`src/rtl/coram_multi_timer_pkg.sv`:
```
// Shared definitions for the multi-channel CoRAM cycle timer: publish FSM states and
// the position of the overflow flag inside a published channel word.
package coram_multi_timer_pkg;

    typedef enum logic [1:0] {
        ST_IDLE   = 2'd0,
        ST_LATCH  = 2'd1,
        ST_WRDATA = 2'd2,
        ST_WRSEQ  = 2'd3
    } pub_state_e;

    // Overflow flag rides in the MSB of a published word when the counter is narrower.
    function automatic int unsigned ovf_bit_pos(input int unsigned w_d);
        return w_d - 1;
    endfunction

endpackage

```
`src/rtl/coram_multi_timer_if.sv`:
```
// Datapath-side bundle of the multi-channel timer: per-channel start/stop/clear pulses,
// snapshot request, and live status / counter / sequence outputs.
interface coram_multi_timer_if #(
    parameter int unsigned NUM_CH = 4,
    parameter int unsigned W_CNT  = 32,
    parameter int unsigned W_D    = 32
);
    logic [NUM_CH-1:0]       ch_start;
    logic [NUM_CH-1:0]       ch_stop;
    logic [NUM_CH-1:0]       ch_clear;
    logic                    snap_req;
    logic [NUM_CH-1:0]       running;
    logic [NUM_CH-1:0]       ovf;
    logic [NUM_CH*W_CNT-1:0] cnt_flat;
    logic                    snap_busy;
    logic [W_D-1:0]          seq_num;

    modport master (
        output ch_start, ch_stop, ch_clear, snap_req,
        input  running, ovf, cnt_flat, snap_busy, seq_num
    );

    modport slave (
        input  ch_start, ch_stop, ch_clear, snap_req,
        output running, ovf, cnt_flat, snap_busy, seq_num
    );
endinterface

```
`src/rtl/CoramRegister.sv`:
```
// Behavioural stand-in for the CoRAM control-thread register: userlogic writes D when WE
// is high; the control thread observes Q. Thread name and id tag the register for the CoRAM flow.
module CoramRegister #(
    parameter string       CORAM_THREAD_NAME = "cthread",
    parameter int unsigned CORAM_ID          = 0,
    parameter int unsigned CORAM_DATA_WIDTH  = 32
) (
    input  logic                        CLK,
    input  logic [CORAM_DATA_WIDTH-1:0] D,
    input  logic                        WE,
    output logic [CORAM_DATA_WIDTH-1:0] Q
);
    logic [CORAM_DATA_WIDTH-1:0] r_q;

    always_ff @(posedge CLK) begin
        if (WE) begin
            r_q <= D;
        end
    end

    assign Q = r_q;
endmodule

```
`src/rtl/coram_multi_timer_channel.sv`:
```
// One timer channel: start/stop/clear controlled cycle counter with sticky overflow.
// COUNTER_SATURATE_EN: hold at all-ones instead of wrapping.
module coram_multi_timer_channel #(
    parameter int unsigned W_CNT = 32
) (
    input  logic             i_clk,
    input  logic             i_rst_n,
    input  logic             i_start,
    input  logic             i_stop,
    input  logic             i_clear,
    output logic             o_running,
    output logic             o_ovf,
    output logic [W_CNT-1:0] o_cnt
);
    logic             r_running;
    logic             r_ovf;
    logic [W_CNT-1:0] r_cnt;
    logic             w_at_max;

    assign w_at_max = &r_cnt;

    always_ff @(posedge i_clk or negedge i_rst_n) begin
        if (!i_rst_n) begin
            r_running <= 1'b0;
            r_ovf     <= 1'b0;
            r_cnt     <= '0;
        end else if (i_clear) begin
            // clear wins over stop/start and leaves the running flag alone
            r_cnt <= '0;
            r_ovf <= 1'b0;
        end else begin
            if (r_running) begin
                if (w_at_max) begin
                    r_ovf <= 1'b1;
`ifdef COUNTER_SATURATE_EN
                    r_cnt <= r_cnt;
`else
                    r_cnt <= '0;
`endif
                end else begin
                    r_cnt <= r_cnt + W_CNT'(1);
                end
            end
            if (i_stop) begin
                r_running <= 1'b0;
            end else if (i_start) begin
                r_running <= 1'b1;
            end
        end
    end

    assign o_running = r_running;
    assign o_ovf     = r_ovf;
    assign o_cnt     = r_cnt;
endmodule

```
`src/rtl/coram_multi_timer.sv`:
```
// NUM_CH start/stop/clear cycle timers with atomic snapshot published through CoRAM registers
// (one per channel, then a sequence register). Optional macro: COUNTER_SATURATE_EN.
module coram_multi_timer
    import coram_multi_timer_pkg::*;
#(
    parameter int unsigned NUM_CH        = 4,
    parameter int unsigned W_CNT         = 32,
    parameter int unsigned W_D           = 32,
    parameter int unsigned AUTO_PERIOD   = 0,
    parameter string       THREAD_NAME   = "cthread_timer",
    parameter int unsigned CORAM_ID_BASE = 0
) (
    input logic                 CLK,
    input logic                 RST_X,
    coram_multi_timer_if.slave  bus
);
    logic [NUM_CH-1:0][W_CNT-1:0] w_cnt;
    logic [NUM_CH-1:0]            w_running;
    logic [NUM_CH-1:0]            w_ovf;
    logic [NUM_CH-1:0][W_CNT-1:0] r_shadow;
    logic [NUM_CH-1:0]            r_shadow_ovf;
    logic [W_D-1:0]               r_seq_num;
    logic                         r_pending, w_pending_nxt;
    pub_state_e                   r_state, w_state_nxt;
    logic                         w_tick, w_trigger;
    logic                         w_latch, w_wr_data, w_wr_seq;
    logic [NUM_CH:0]              w_reg_we;
    logic [W_D-1:0]               w_reg_d [NUM_CH+1];
    logic [W_D-1:0]               w_reg_q [NUM_CH+1];

    for (genvar gi = 0; gi < NUM_CH; gi++) begin : g_ch
        coram_multi_timer_channel #(.W_CNT(W_CNT)) u_ch (
            .i_clk     (CLK),
            .i_rst_n   (RST_X),
            .i_start   (bus.ch_start[gi]),
            .i_stop    (bus.ch_stop[gi]),
            .i_clear   (bus.ch_clear[gi]),
            .o_running (w_running[gi]),
            .o_ovf     (w_ovf[gi]),
            .o_cnt     (w_cnt[gi])
        );
    end

    if (AUTO_PERIOD > 0) begin : g_auto
        localparam int unsigned W_AUTO = $clog2(AUTO_PERIOD + 1);
        logic [W_AUTO-1:0] r_auto_cnt;

        assign w_tick = (r_auto_cnt == W_AUTO'(AUTO_PERIOD - 1));

        always_ff @(posedge CLK or negedge RST_X) begin
            if (!RST_X)      r_auto_cnt <= '0;
            else if (w_tick) r_auto_cnt <= '0;
            else             r_auto_cnt <= r_auto_cnt + W_AUTO'(1);
        end
    end else begin : g_no_auto
        assign w_tick = 1'b0;
    end

    assign w_trigger = bus.snap_req | w_tick;

    always_comb begin
        w_state_nxt   = r_state;
        w_pending_nxt = r_pending;
        w_latch       = 1'b0;
        w_wr_data     = 1'b0;
        w_wr_seq      = 1'b0;
        if (r_state != ST_IDLE && w_trigger) begin
            w_pending_nxt = 1'b1;
        end
        case (r_state)
            ST_IDLE: begin
                if (w_trigger || r_pending) begin
                    w_state_nxt   = ST_LATCH;
                    w_pending_nxt = 1'b0;
                end
            end
            ST_LATCH: begin
                w_latch     = 1'b1;
                w_state_nxt = ST_WRDATA;
            end
            ST_WRDATA: begin
                w_wr_data   = 1'b1;
                w_state_nxt = ST_WRSEQ;
            end
            ST_WRSEQ: begin
                w_wr_seq    = 1'b1;
                w_state_nxt = ST_IDLE;
            end
            default: w_state_nxt = ST_IDLE;
        endcase
    end

    always_ff @(posedge CLK or negedge RST_X) begin
        if (!RST_X) begin
            r_state   <= ST_IDLE;
            r_pending <= 1'b0;
            r_seq_num <= '0;
        end else begin
            r_state   <= w_state_nxt;
            r_pending <= w_pending_nxt;
            if (w_wr_seq) begin
                r_seq_num <= w_reg_d[NUM_CH];
            end
        end
    end

    // Overflow flags are latched alongside the counts so a published word is self-consistent.
    always_ff @(posedge CLK or negedge RST_X) begin
        if (!RST_X) begin
            r_shadow     <= '0;
            r_shadow_ovf <= '0;
        end else if (w_latch) begin
            r_shadow     <= w_cnt;
            r_shadow_ovf <= w_ovf;
        end
    end

    for (genvar gi = 0; gi < NUM_CH; gi++) begin : g_data
        if (W_CNT < W_D) begin : g_ovf_bit
            localparam int unsigned OVF_BIT = ovf_bit_pos(W_D);
            assign w_reg_d[gi] = W_D'(r_shadow[gi]) | (W_D'(r_shadow_ovf[gi]) << OVF_BIT);
        end else begin : g_plain
            assign w_reg_d[gi] = W_D'(r_shadow[gi]);
        end
    end

    assign w_reg_d[NUM_CH] = r_seq_num + W_D'(1);
    assign w_reg_we        = {w_wr_seq, {NUM_CH{w_wr_data}}};

    for (genvar gi = 0; gi <= NUM_CH; gi++) begin : g_reg
        CoramRegister #(
            .CORAM_THREAD_NAME (THREAD_NAME),
            .CORAM_ID          (CORAM_ID_BASE + gi),
            .CORAM_DATA_WIDTH  (W_D)
        ) u_reg (
            .CLK (CLK),
            .D   (w_reg_d[gi]),
            .WE  (w_reg_we[gi]),
            .Q   (w_reg_q[gi])
        );
    end

    assign bus.running   = w_running;
    assign bus.ovf       = w_ovf;
    assign bus.cnt_flat  = w_cnt;
    assign bus.snap_busy = (r_state != ST_IDLE);
    assign bus.seq_num   = r_seq_num;
endmodule

```
`src/flat_wrapper.sv`:
```
// flat-port wrapper written by rule: the top's interface ports become plain ports
module coram_multi_timer_flat import coram_multi_timer_pkg::*;
#(
    parameter int unsigned NUM_CH        = 4,
    parameter int unsigned W_CNT         = 32,
    parameter int unsigned W_D           = 32,
    parameter int unsigned AUTO_PERIOD   = 0,
    parameter string       THREAD_NAME   = "             ",
    parameter int unsigned CORAM_ID_BASE = 0
)
  (CLK, RST_X, bus_ch_start, bus_ch_stop, bus_ch_clear, bus_snap_req, bus_running, bus_ovf, bus_cnt_flat, bus_snap_busy, bus_seq_num);
  coram_multi_timer_if #(.NUM_CH(NUM_CH), .W_CNT(W_CNT), .W_D(W_D)) bus_i ();
  input logic CLK;
  input logic RST_X;
  input wire logic [$bits(bus_i.ch_start)-1:0] bus_ch_start;
  input wire logic [$bits(bus_i.ch_stop)-1:0] bus_ch_stop;
  input wire logic [$bits(bus_i.ch_clear)-1:0] bus_ch_clear;
  input wire logic [$bits(bus_i.snap_req)-1:0] bus_snap_req;
  output wire logic [$bits(bus_i.running)-1:0] bus_running;
  output wire logic [$bits(bus_i.ovf)-1:0] bus_ovf;
  output wire logic [$bits(bus_i.cnt_flat)-1:0] bus_cnt_flat;
  output wire logic [$bits(bus_i.snap_busy)-1:0] bus_snap_busy;
  output wire logic [$bits(bus_i.seq_num)-1:0] bus_seq_num;
  assign bus_i.ch_start = bus_ch_start;
  assign bus_i.ch_stop = bus_ch_stop;
  assign bus_i.ch_clear = bus_ch_clear;
  assign bus_i.snap_req = bus_snap_req;
  assign bus_running = bus_i.running;
  assign bus_ovf = bus_i.ovf;
  assign bus_cnt_flat = bus_i.cnt_flat;
  assign bus_snap_busy = bus_i.snap_busy;
  assign bus_seq_num = bus_i.seq_num;
  coram_multi_timer #(.NUM_CH(NUM_CH), .W_CNT(W_CNT), .W_D(W_D), .AUTO_PERIOD(AUTO_PERIOD), .THREAD_NAME(THREAD_NAME), .CORAM_ID_BASE(CORAM_ID_BASE)) u_core (.CLK(CLK), .RST_X(RST_X), .bus(bus_i));
endmodule
```
`config.mk`:
```
export PLATFORM = ihp-sg13g2
export DESIGN_NAME = coram_multi_timer_flat
export DESIGN_NICKNAME = d
export VERILOG_FILES = /design/src/rtl/coram_multi_timer_pkg.sv /design/src/rtl/coram_multi_timer_if.sv /design/src/rtl/CoramRegister.sv /design/src/rtl/coram_multi_timer_channel.sv /design/src/rtl/coram_multi_timer.sv /design/src/flat_wrapper.sv
export SDC_FILE = /design/constraint.sdc
export NUM_CORES = 1
export LEC_CHECK = 0
export BUFFER_PORTS_ARGS = -buffer_cell sg13g2_buf_1
export CELL_PAD_IN_SITES_DETAIL_PLACEMENT = 1
export CELL_PAD_IN_SITES_GLOBAL_PLACEMENT = 1
export CORE_ASPECT_RATIO = 2
export CORE_MARGIN = 30
export CORE_UTILIZATION = 45
export CTS_CLUSTER_DIAMETER = 60
export CTS_CLUSTER_SIZE = 7
export DETAILED_ROUTE_END_ITERATION = 16
export GPL_ROUTABILITY_DRIVEN = 0
export PLACE_DENSITY = 0.93
export SLEW_MARGIN = 20
export SYNTH_ARGS = -nofsm -noshare
export SYNTH_HDL_FRONTEND = slang
export SYNTH_HIERARCHICAL = 1
export SYNTH_SLANG_ARGS = --single-unit
export TNS_END_PERCENT = 20
```
`constraint.sdc`:
```
create_clock -name CLK -period 1.8 [get_ports CLK]
set_input_delay 0.09 -clock CLK [delete_from_list [all_inputs] [get_ports CLK]]
set_output_delay 0.09 -clock CLK [all_outputs]
set_load 0.05 [all_outputs]
```
==> results of run 1 <==
==> stage by stage <==
step	utilization	area (um2)	setup slack [ps]	power, mW
after detailed placement	0.494	17900	298	6.05
final	0.543	19600	295	10.0
after floorplan	-	16500	308	5.81
after CTS	0.543	19600	291	10.0
after global routing	0.543	19600	171	10.3
after global placement	0.494	17900	343	6.00
==> power by group through the flow <==
stage / Sequential [mW] / Clock (mW) / Combinational (mW)
after floorplan: 5.61 / 0 / 0.195
after detailed placement: 5.47 / 0 / 0.574
after global routing: 5.44 / 4.19 / 0.645
final: 5.43 / 3.97 / 0.596
after global placement: 5.46 / 0 / 0.545
after CTS: 5.43 / 3.99 / 0.603
==> what timing repair did <==
item | 4_1_cts | 5_1_grt
resized for setup | 0 | 0
endpoints found under the hold margin | 12 | 0
hold buffers | 11 | 0
setup buffers | 0 | 0
==> critical path: cells and delay by family, from the launching register on <==
family        cells  cell delay (ps)
buf+inv           2              330
mux               1              190
simple gates      3              650
flops             1              220
==> routing by layer <==
layer | part of all wire | global-route usage | vias up
Metal3 | 0.38 | 0.113 | 249
Metal1 | - | - | 3959
Metal4 | 0.045 | 0.00504 | 0
Metal5 | 0 | 0 | -
Metal2 | 0.57 | 0.246 | 3887
==> layout make-up <==
| cell class | count | share of cell area |
|---|---|---|
| clock inverters | 11 | 0.00305 |
| multi-input cells | 669 | 0.371 |
| inverters | 42 | 0.0116 |
| flip-flops and latches | 171 | 0.426 |
| clock buffers | 49 | 0.0766 |
| repair buffers | 283 | 0.111 |
==> logic make-up after synthesis <==
kind of cell           share of synthesized area
flip-flops                                 0.508
AND/OR/NAND/NOR                            0.278
AO/OA/AOI/OAI                             0.0266
XOR/XNOR                                  0.0713
buffers and inverters                     0.0494
multiplexers                              0.0661
==> registers in the layout (all words and copies together) (netlist names) <==
name                        flops
u_core/g_ch.u_ch/o_ovf          4
u_core/g_ch.u_ch/o_running      4
u_core/bus.seq_num             32
u_core/r_state                  2
u_core/g_ch.u_ch/o_cnt        128
u_core/r_pending                1
==> final timing paths <==
| path | from | endpoint | slack (ps) | depth (start not counted) |
|---|---|---|---|---|
| min in group asynchronous | RST_X | u_core/g_ch[0].u_ch/o_cnt[13]$_DFFE_PN0P_ | 180 | 2 |
| max in group asynchronous | RST_X | u_core/g_ch[3].u_ch/o_cnt[5]$_DFFE_PN0P_ | 1070 | 5 |
| min | bus_ch_clear[2] | u_core/g_ch[2].u_ch/o_cnt[13]$_DFFE_PN0P_ | 100 | 3 |
| max reg2reg | u_core/g_ch[0].u_ch/o_cnt[7]$_DFFE_PN0P_ | u_core/g_ch[0].u_ch/o_cnt[19]$_DFFE_PN0P_ | 300 | 6 |
| max | u_core/g_ch[0].u_ch/o_cnt[7]$_DFFE_PN0P_ | u_core/g_ch[0].u_ch/o_cnt[19]$_DFFE_PN0P_ | 300 | 6 |
| min reg2reg | u_core/g_ch[3].u_ch/o_ovf$_DFFE_PN0P_ | u_core/g_ch[3].u_ch/o_ovf$_DFFE_PN0P_ | 290 | 2 |
==> cell usage after synthesis (all sizes together) <==
| master | instances | area [um2] |
|---|---|---|
| nor3 | 36 | 356 |
| o21ai | 20 | 181 |
| and3 | 10 | 127 |
| nand4 | 52 | 566 |
| nor2 | 133 | 965 |
| or2 | 8 | 72.6 |
| and4 | 21 | 307 |
| nor2b | 44 | 399 |
| xor2 | 36 | 523 |
| xnor2 | 45 | 653 |
| a21oi | 22 | 200 |
| and2 | 26 | 236 |
| or4 | 8 | 116 |
| nand2 | 47 | 341 |
| nand3b | 4 | 50.8 |
| nor4 | 42 | 544 |
| buf | 44 | 586 |
| dfrbpq | 171 | 8380 |
| inv | 42 | 229 |
| or3 | 8 | 116 |
| a221oi | 4 | 58.1 |
| nand3 | 43 | 390 |
| mux2 | 60 | 1090 |
==> results.ini, run 1 <==
[floorplanning]
fp.coreArea_um2=36200
rows=71
ios=184
die_h_um=331
taps=0
die_w_um=195
start_util=0.455
fp.dieArea_um2=64600

[sta]
setup_viol_count_final=0
drv_slew=0
min_period_over_period=0.836
drv_fanout=1
worst_pin_slew_ps=423
finalHoldViolations=0
rsz0062_at_grt=no
timing.hold.ws_ps=104
setup_tns_ps=0
fin_skew_ps=12.2
slew_headroom=0.831
post-route-min-period_ps=1500
max_freq_mhz=665

[critical_path]
cp.required_ps=2060
crit_top_cell=buf_1
path_max_fanout=7
start_kind=flip-flop
critPathSlowestCell=or4_1
worstSetupEndpointType=flip-flop
path_class=flip-flop to flip-flop
crit_chain=nand4_1 -> or4_1 -> buf_1 -> buf_1 -> nor3_1 -> mux2_1
cp_slowest_stage_delay_ps=300
arrival_ps=1760

[synth]
postSynthCellCount=926
ys_ff_latch=171
synth.distinct_cells=29
ys_seq_area_frac=0.508
syn_avg_cell_area_um2=17.8
syn_nets=941
yosysWarnings=8
synth_area_um2=16500

[detailed_routing]
vias=8095
postRouteAntennaNets=0
wl_metal4_um=1870
wl_metal2_um=23900
post_drt_wl_per_cell_um=34.2
first_pass_iters=5
routed_wirelength_um=41900
drt_iter0_drc=524
wl_metal3_um=16100
via_per_inst=6.61
drc=0

[place]
io_buffers=183
dp_hpwl_um=31600
placed_cells=1154

[pwr]
combPwrFrac=0.060
p_per_area_nw_per_um2=509
peakVddDrop_mv=5.97
seqPwrFrac=0.543
p_switching_mw=1.85
p_leak_nw=1010
clockPowerShare=0.397
switching_share=0.185
p_int_mw=8.15

[grt]
overflow=0
grt_pass1_wl_um=63700
grt_pass1_vias=8013
grtUsageTotal=0.0868
grt_start_max_net_pins=17
antenna_found_initial=0

[layout]
layout.nets=1231
drive_above_1_share=0.0612
seqCellArea_um2=8380
layout_commonest_cell=buf_1
instances_no_fill=1225
layout_common_cells=buf_1 (267), dfrbpq_1 (171), nor2_1 (133)
fillCellCount=2404
multi_input_area_um2=7290
antennaDiodeCount=0
syn2layout_area_growth_pct=19.2

[run_status]
violations=fanout limit
status=finished with violations

[clock_network]
cts_buffers=49
clk_root_buffer_cell=buf_8
htreeDepth=5
cts.sinks=171
clk_pin_slew_worst_paths_ps=30
cts_tree=built
clk_latency_ps=380
cts.path.max_buffers=3

[worst_hold_path]
hold_path.class=input pin to flip-flop

[job]
drv_cap=0

No activity file was read; power rests on OpenSTA's default activity.
==> run 2: changes to the inputs <==
--- a/config.mk
+++ b/config.mk
@@ -10,12 +10,12 @@
 export CELL_PAD_IN_SITES_GLOBAL_PLACEMENT = 1
 export CORE_ASPECT_RATIO = 2
 export CORE_MARGIN = 30
-export CORE_UTILIZATION = 45
+export CORE_UTILIZATION = 41
 export CTS_CLUSTER_DIAMETER = 60
 export CTS_CLUSTER_SIZE = 7
 export DETAILED_ROUTE_END_ITERATION = 16
 export GPL_ROUTABILITY_DRIVEN = 0
-export PLACE_DENSITY = 0.93
+export PLACE_DENSITY = 0.89
 export SLEW_MARGIN = 20
 export SYNTH_ARGS = -nofsm -noshare
 export SYNTH_HDL_FRONTEND = slang
==> constraint.sdc (replaced) <==
create_clock -name CLK -period 1.25 [get_ports CLK]
set_input_delay 0.0625 -clock CLK [delete_from_list [all_inputs] [get_ports CLK]]
set_output_delay 0.0625 -clock CLK [all_outputs]
set_load 0.05 [all_outputs]
==> results.ini, run 2 (same netlist as run 1, synthesis figures left out) <==
[critical_path]
cp_slowest_stage_delay_ps=240  ; -60 ps
worstSetupEndpointType=flip-flop
critPathSlowestCell=or4_1
critPathLaunch=u_core/g_ch[1].u_ch/o_cnt[8]$_DFFE_PN0P_
path_depth=5  ; -1
path_buf_inv=1  ; -1
crit_chain=nand4_1 -> or4_1 -> buf_4 -> nor4_1 -> mux2_1
path_max_fanout=8  ; +1
cp.required_ps=1420  ; -640 ps
arrival_ps=1460  ; -300 ps
regToRegStartpoint=u_core/g_ch[1].u_ch/o_cnt[8]$_DFFE_PN0P_
path_class=flip-flop to flip-flop
critPathTopFamily=simple AND/OR/NAND/NOR gates
r2r.worst_path.cells=5  ; -1
start_kind=flip-flop

[pwr]
peakVddDrop_mv=11.3  ; +88%
p_leak_nw=1110  ; +9.7%
p_per_area_nw_per_um2=765  ; +50%
finalPower_mw=16.7  ; +67%

[worst_hold_path]
hold_path.class=input pin to flip-flop
worstHoldStart=bus_ch_clear[0]
hold_depth=3  ; unchanged

[floorplanning]
start_util=0.418  ; -0.0378
fp.coreArea_um2=39500  ; +9.0%
die_w_um=202  ; +3.3%
ios=184  ; unchanged
fp.dieArea_um2=69300  ; +7.3%
rows=74  ; +4.2%
die_h_um=344  ; +3.9%
taps=0  ; unchanged

[layout]
layout_common_cells=buf_1 (343), nor2_1 (133), dfrbpq_1 (128)
fillCellCount=2555  ; +6.3%
antennaDiodeCount=0  ; unchanged
layout.nets=1347  ; +9.4%
layout_commonest_cell=buf_1
drive_above_1_share=0.148  ; +0.0870
largest_register_ffs=128  ; unchanged
syn2layout_area_growth_pct=32.5

[sta]
fin_skew_ps=14.1  ; +1.95 ps
post-route-min-period_ps=1300  ; -210 ps
rsz0062_at_grt=yes
setup_viol_count_final=4  ; +4
drv_fanout=1  ; unchanged
finalHoldViolations=0  ; unchanged
fin_ws_ps=-45.3  ; -340 ps
drv_slew=0  ; unchanged
slew_headroom=0.875  ; +0.0439
worst_pin_slew_ps=313  ; -110 ps
max_freq_mhz=772  ; +16%
min_period_over_period=1.04  ; +0.200

[place]
io_buffers=183  ; unchanged
dp_hpwl_um=33700  ; +6.7%
pre_cts_slack_ps=-35.8  ; -334 ps

[detailed_routing]
first_pass_iters=5  ; unchanged
vias=8754  ; +8.1%
drt_iter0_drc=622  ; +19%
postRouteAntennaNets=0  ; unchanged
drc=0  ; unchanged
routed_wirelength_um=47300  ; +13%
via_per_inst=6.52  ; -1.4%
post_drt_wl_per_cell_um=35.2  ; +3.1%

[run_status]
violations=fanout limit, setup timing
status=finished with violations

[grt]
grt_pass1_wl_um=68200  ; +7.1%
overflow=0  ; unchanged
grtUsageTotal=0.0866  ; -0.000194
grt_pass1_vias=8649  ; +7.9%
antenna_found_initial=0  ; unchanged
grt_start_max_net_pins=17  ; unchanged

[clock_network]
cts.sinks=171  ; unchanged
cts_buffers=49  ; unchanged
cts.path.max_buffers=3  ; unchanged
clk_root_buffer_cell=buf_16
cts_tree=built
htreeDepth=5  ; unchanged
clk_pin_slew_worst_paths_ps=20  ; about the same
clk_latency_ps=300  ; -80 ps

[job]
drv_cap=0  ; unchanged

run 2: changes by cell type in the layout (fill, tap and decap cells not counted), moves of 17 or more:
cell | before | now
buf_1 | 267 | 343
dfrbpq_1 | 171 | 128
dfrbpq_2 | 0 | 43
buf_16 | 16 | 49
buf_2 | 3 | 27
buf_8 | 34 | 11
nor4_1 | 34 | 17
nor4_2 | 8 | 25
run 2: path summary, 6_finish.rpt:
check	to	slack (ps)
worst min register to register	u_core/g_ch[0].u_ch/o_ovf$_DFFE_PN0P_	300
worst min-delay path	u_core/g_ch[0].u_ch/o_cnt[3]$_DFFE_PN0P_	90
min in group asynchronous	u_core/g_ch[1].u_ch/o_cnt[4]$_DFFE_PN0P_	220
worst max-delay path	u_core/g_ch[1].u_ch/o_cnt[27]$_DFFE_PN0P_	-50
max in group asynchronous	u_core/g_ch[1].u_ch/o_cnt[2]$_DFFE_PN0P_	620
worst max register to register	u_core/g_ch[1].u_ch/o_cnt[27]$_DFFE_PN0P_	-50
run 2: worst reg2reg max path: cells and delay by family (launching register included):
family                 cells  stage delay (ps)
muxes                      1              200
DFF                        1              200
and+or+nand+nor            3              660
buffers and inverters      1              120
run 2: per-stage QoR:
| stage | hold slack [ps] | area (um2) | TNS (ps) | instances | util |
|---|---|---|---|---|---|
| after CTS | 64.6 | 21500 | -74.2 | 1332 | 0.545 |
| final | 94.4 | 21800 | -89.6 | 1343 | 0.553 |
| after detailed placement | 201 | 19000 | -92.4 | 1260 | 0.481 |
| after global routing | 85.0 | 21800 | -925 | 1343 | 0.553 |
| after global placement | 199 | 19000 | -18.4 | 1260 | 0.481 |
| after floorplan | 139 | 16600 | -3410 | 926 | - |
run 2: layout make-up:
class | instances | area, um2 | share of cell area
flip-flops and latches | 171 | 8460 | 0.387
multi-input cells | 669 | 7580 | 0.347
repair buffers | 399 | 3290 | 0.150
clock buffers | 51 | 2240 | 0.102
inverters | 42 | 229 | 0.0105
clock inverters | 11 | 59.9 | 0.00274
run 2: where the power goes:
| group | switching, mW | internal, mW |
|---|---|---|
| sequential | 0.103 | 7.70 |
| clock | 2.21 | 5.72 |
| combinational | 0.691 | 0.293 |
run 2: per-layer routing:
layer	global-route usage	wire, um	vias to the layer above
Metal3	0.109	17400	290
Metal4	0.00197	2160	0
Metal2	0.253	27800	4251
Metal5	0	0	-
Metal1	-	-	4213
run 2: what timing repair did:
item	4_1_cts	5_1_grt
hold buffers	9	0
pin swaps	3	20
resized for setup	14	45
setup buffers	1	11
cloned	0	0
endpoints found under the hold margin	6	0
setup endpoints to repair	19	64
==> run 3: changes to the inputs <==
--- a/config.mk
+++ b/config.mk
@@ -10,12 +10,13 @@
 export CELL_PAD_IN_SITES_GLOBAL_PLACEMENT = 1
 export CORE_ASPECT_RATIO = 2
 export CORE_MARGIN = 30
-export CORE_UTILIZATION = 41
+export CORE_UTILIZATION = 40
 export CTS_CLUSTER_DIAMETER = 60
 export CTS_CLUSTER_SIZE = 7
 export DETAILED_ROUTE_END_ITERATION = 16
 export GPL_ROUTABILITY_DRIVEN = 0
-export PLACE_DENSITY = 0.89
+export HOLD_SLACK_MARGIN = 0.1
+export PLACE_DENSITY = 0.88
 export SLEW_MARGIN = 20
 export SYNTH_ARGS = -nofsm -noshare
 export SYNTH_HDL_FRONTEND = slang
==> results.ini, run 3 (same netlist as run 1, synthesis figures left out) <==
[run_status]
status=finished with violations
violations=fanout limit, setup timing

[clock_network]
cts_buffers=49  ; unchanged
cts_tree=built
cts.sinks=171  ; unchanged
htreeDepth=5  ; unchanged
clk_root_buffer_cell=buf_16
cts.path.max_buffers=3  ; unchanged
clk_pin_slew_worst_paths_ps=20  ; about the same
clk_latency_ps=290  ; about the same

[sta]
setup_viol_count_final=9  ; +5
drv_slew=0  ; unchanged
slew_headroom=0.878  ; +0.00308
min_period_over_period=1.05  ; +0.0106
drv_fanout=1  ; unchanged
max_freq_mhz=764  ; -1.0%
fin_skew_ps=4.98  ; -9.13 ps
worst_pin_slew_ps=305  ; -7.73 ps
finalHoldViolations=0  ; unchanged
post-route-min-period_ps=1310  ; +13.2 ps
rsz0062_at_grt=yes
fin_ws_ps=-58.5  ; -13.2 ps

[floorplanning]
rows=75  ; +1.4%
die_w_um=204  ; +0.87%
taps=0  ; unchanged
start_util=0.406  ; -0.0111
die_h_um=347  ; +1.0%
fp.coreArea_um2=40600  ; +2.7%
ios=184  ; unchanged
fp.dieArea_um2=70600  ; +1.9%

[detailed_routing]
vias=8596  ; -1.8%
routed_wirelength_um=45700  ; -3.4%
first_pass_iters=4  ; -1
post_drt_wl_per_cell_um=33.7  ; -4.3%
drt_iter0_drc=516  ; -17%
drc=0  ; unchanged
via_per_inst=6.34  ; -2.7%
postRouteAntennaNets=0  ; unchanged

[critical_path]
worstSetupEndpointType=flip-flop
path_class=flip-flop to flip-flop
arrival_ps=1470  ; about the same
crit_chain=nand4_1 -> or4_1 -> buf_4 -> or4_1 -> mux2_1
cp_slowest_stage_delay_ps=270  ; +30 ps
critPathSlowestCell=or4_1
path_max_fanout=5  ; -3
crit_top_cell=or4_1
start_kind=flip-flop
cp.required_ps=1420  ; about the same

[grt]
overflow=0  ; unchanged
grt_start_max_net_pins=17  ; unchanged
grt_pass1_vias=8744  ; +1.1%
grtUsageTotal=0.0846  ; -0.00207
grt_pass1_wl_um=67900  ; -0.44%
antenna_found_initial=0  ; unchanged

[layout]
largest_register_ffs=128  ; unchanged
antennaDiodeCount=0  ; unchanged
seqCellArea_um2=8450  ; about the same
syn2layout_area_growth_pct=32.7  ; about the same
instances_no_fill=1355  ; +0.89%
finalCoreUtilization=0.539  ; -0.0142
multi_input_area_um2=7570  ; -0.14%
fillCellCount=2676  ; +4.7%
layout_commonest_cell=buf_1
layout_common_cells=buf_1 (358), nor2_1 (133), dfrbpq_1 (130)
final_area_um2=21900  ; about the same
layout.nets=1358  ; +0.82%
drive_above_1_share=0.138  ; -0.0102

[place]
place_area_um2=18900  ; -0.36%
placed_cells=1261  ; +0.079%
dp_hpwl_um=33400  ; -1.0%
io_buffers=183  ; unchanged

[pwr]
p_leak_nw=1170  ; +5.5%
peakVddDrop_mv=8.16  ; -28%
p_per_area_nw_per_um2=764  ; -0.12%

[job]
drv_cap=0  ; unchanged

[worst_hold_path]
hold_path.class=input pin to flip-flop

## run 3: metal layers
metal / routed length, um / GRT usage / vias up / share of wire
Metal1: - / - / 4227 / -
Metal4: 1310 / 0.000923 / 4 / 0.029
Metal2: 26900 / 0.239 / 4162 / 0.59
Metal3: 17500 / 0.112 / 203 / 0.38
Metal5: 11 / 0 / - / 0.00024
## run 3: stage by stage
stage	total power, mW	hold WS (ps)	setup TNS [ps]	setup slack, ps
finish	16.7	163	-199	-58.5
global route	17.1	146	-1640	-94.1
CTS	16.8	130	-237	-49.9
detailed placement	8.78	208	-143	-77.4
global placement	8.73	204	0	8.31
floorplan	8.38	139	-3410	-75.8
## run 3: critical path, delay by kind of cell, from the launching register on
family | cells | cell delay (ps)
flops | 1 | 190
mux | 1 | 170
simple gates | 3 | 700
buf+inv | 1 | 120
## run 3: cell type report
type / count / share of cell area
clock inverters: 11 / 0.00274
repair buffers: 410 / 0.152
multi-input cells: 669 / 0.346
clock buffers: 52 / 0.103
inverters: 42 / 0.0105
flip-flops and latches: 171 / 0.387
## run 3: final timing paths
kind                                                     startpoint                                   endpoint  slack, ps  cells after the start
setup reg to reg           u_core/g_ch[3].u_ch/o_cnt[7]$_DFFE_PN0P_  u_core/g_ch[3].u_ch/o_cnt[30]$_DFFE_PN0P_        -60                      5
hold reg to reg                  u_core/bus.seq_num[31]$_DFFE_PN0P_         u_core/bus.seq_num[31]$_DFFE_PN0P_        270                      1
setup / recovery           u_core/g_ch[3].u_ch/o_cnt[7]$_DFFE_PN0P_  u_core/g_ch[3].u_ch/o_cnt[30]$_DFFE_PN0P_        -60                      5
min in group asynchronous                                     RST_X   u_core/g_ch[1].u_ch/o_cnt[4]$_DFFE_PN0P_        460                      3
hold / removal                                      bus_ch_clear[1]  u_core/g_ch[1].u_ch/o_cnt[11]$_DFFE_PN0P_        160                      3
max in group asynchronous                                     RST_X  u_core/g_ch[2].u_ch/o_cnt[27]$_DFFE_PN0P_        330                      5
## run 3: power breakdown
group / switching [mW] / internal, mW / total, mW
logic: 0.699 / 0.294 / 0.993
clock network: 2.21 / 5.73 / 7.94
registers: 0.0821 / 7.69 / 7.78
## run 3: timing repair
item,in CTS,in global routing
setup endpoints to repair,17,69
pin swaps,2,19
gates cloned,0,0
hold buffers,13,0
gates resized for setup,10,34
setup buffers,0,18
hold endpoints to repair,20,0
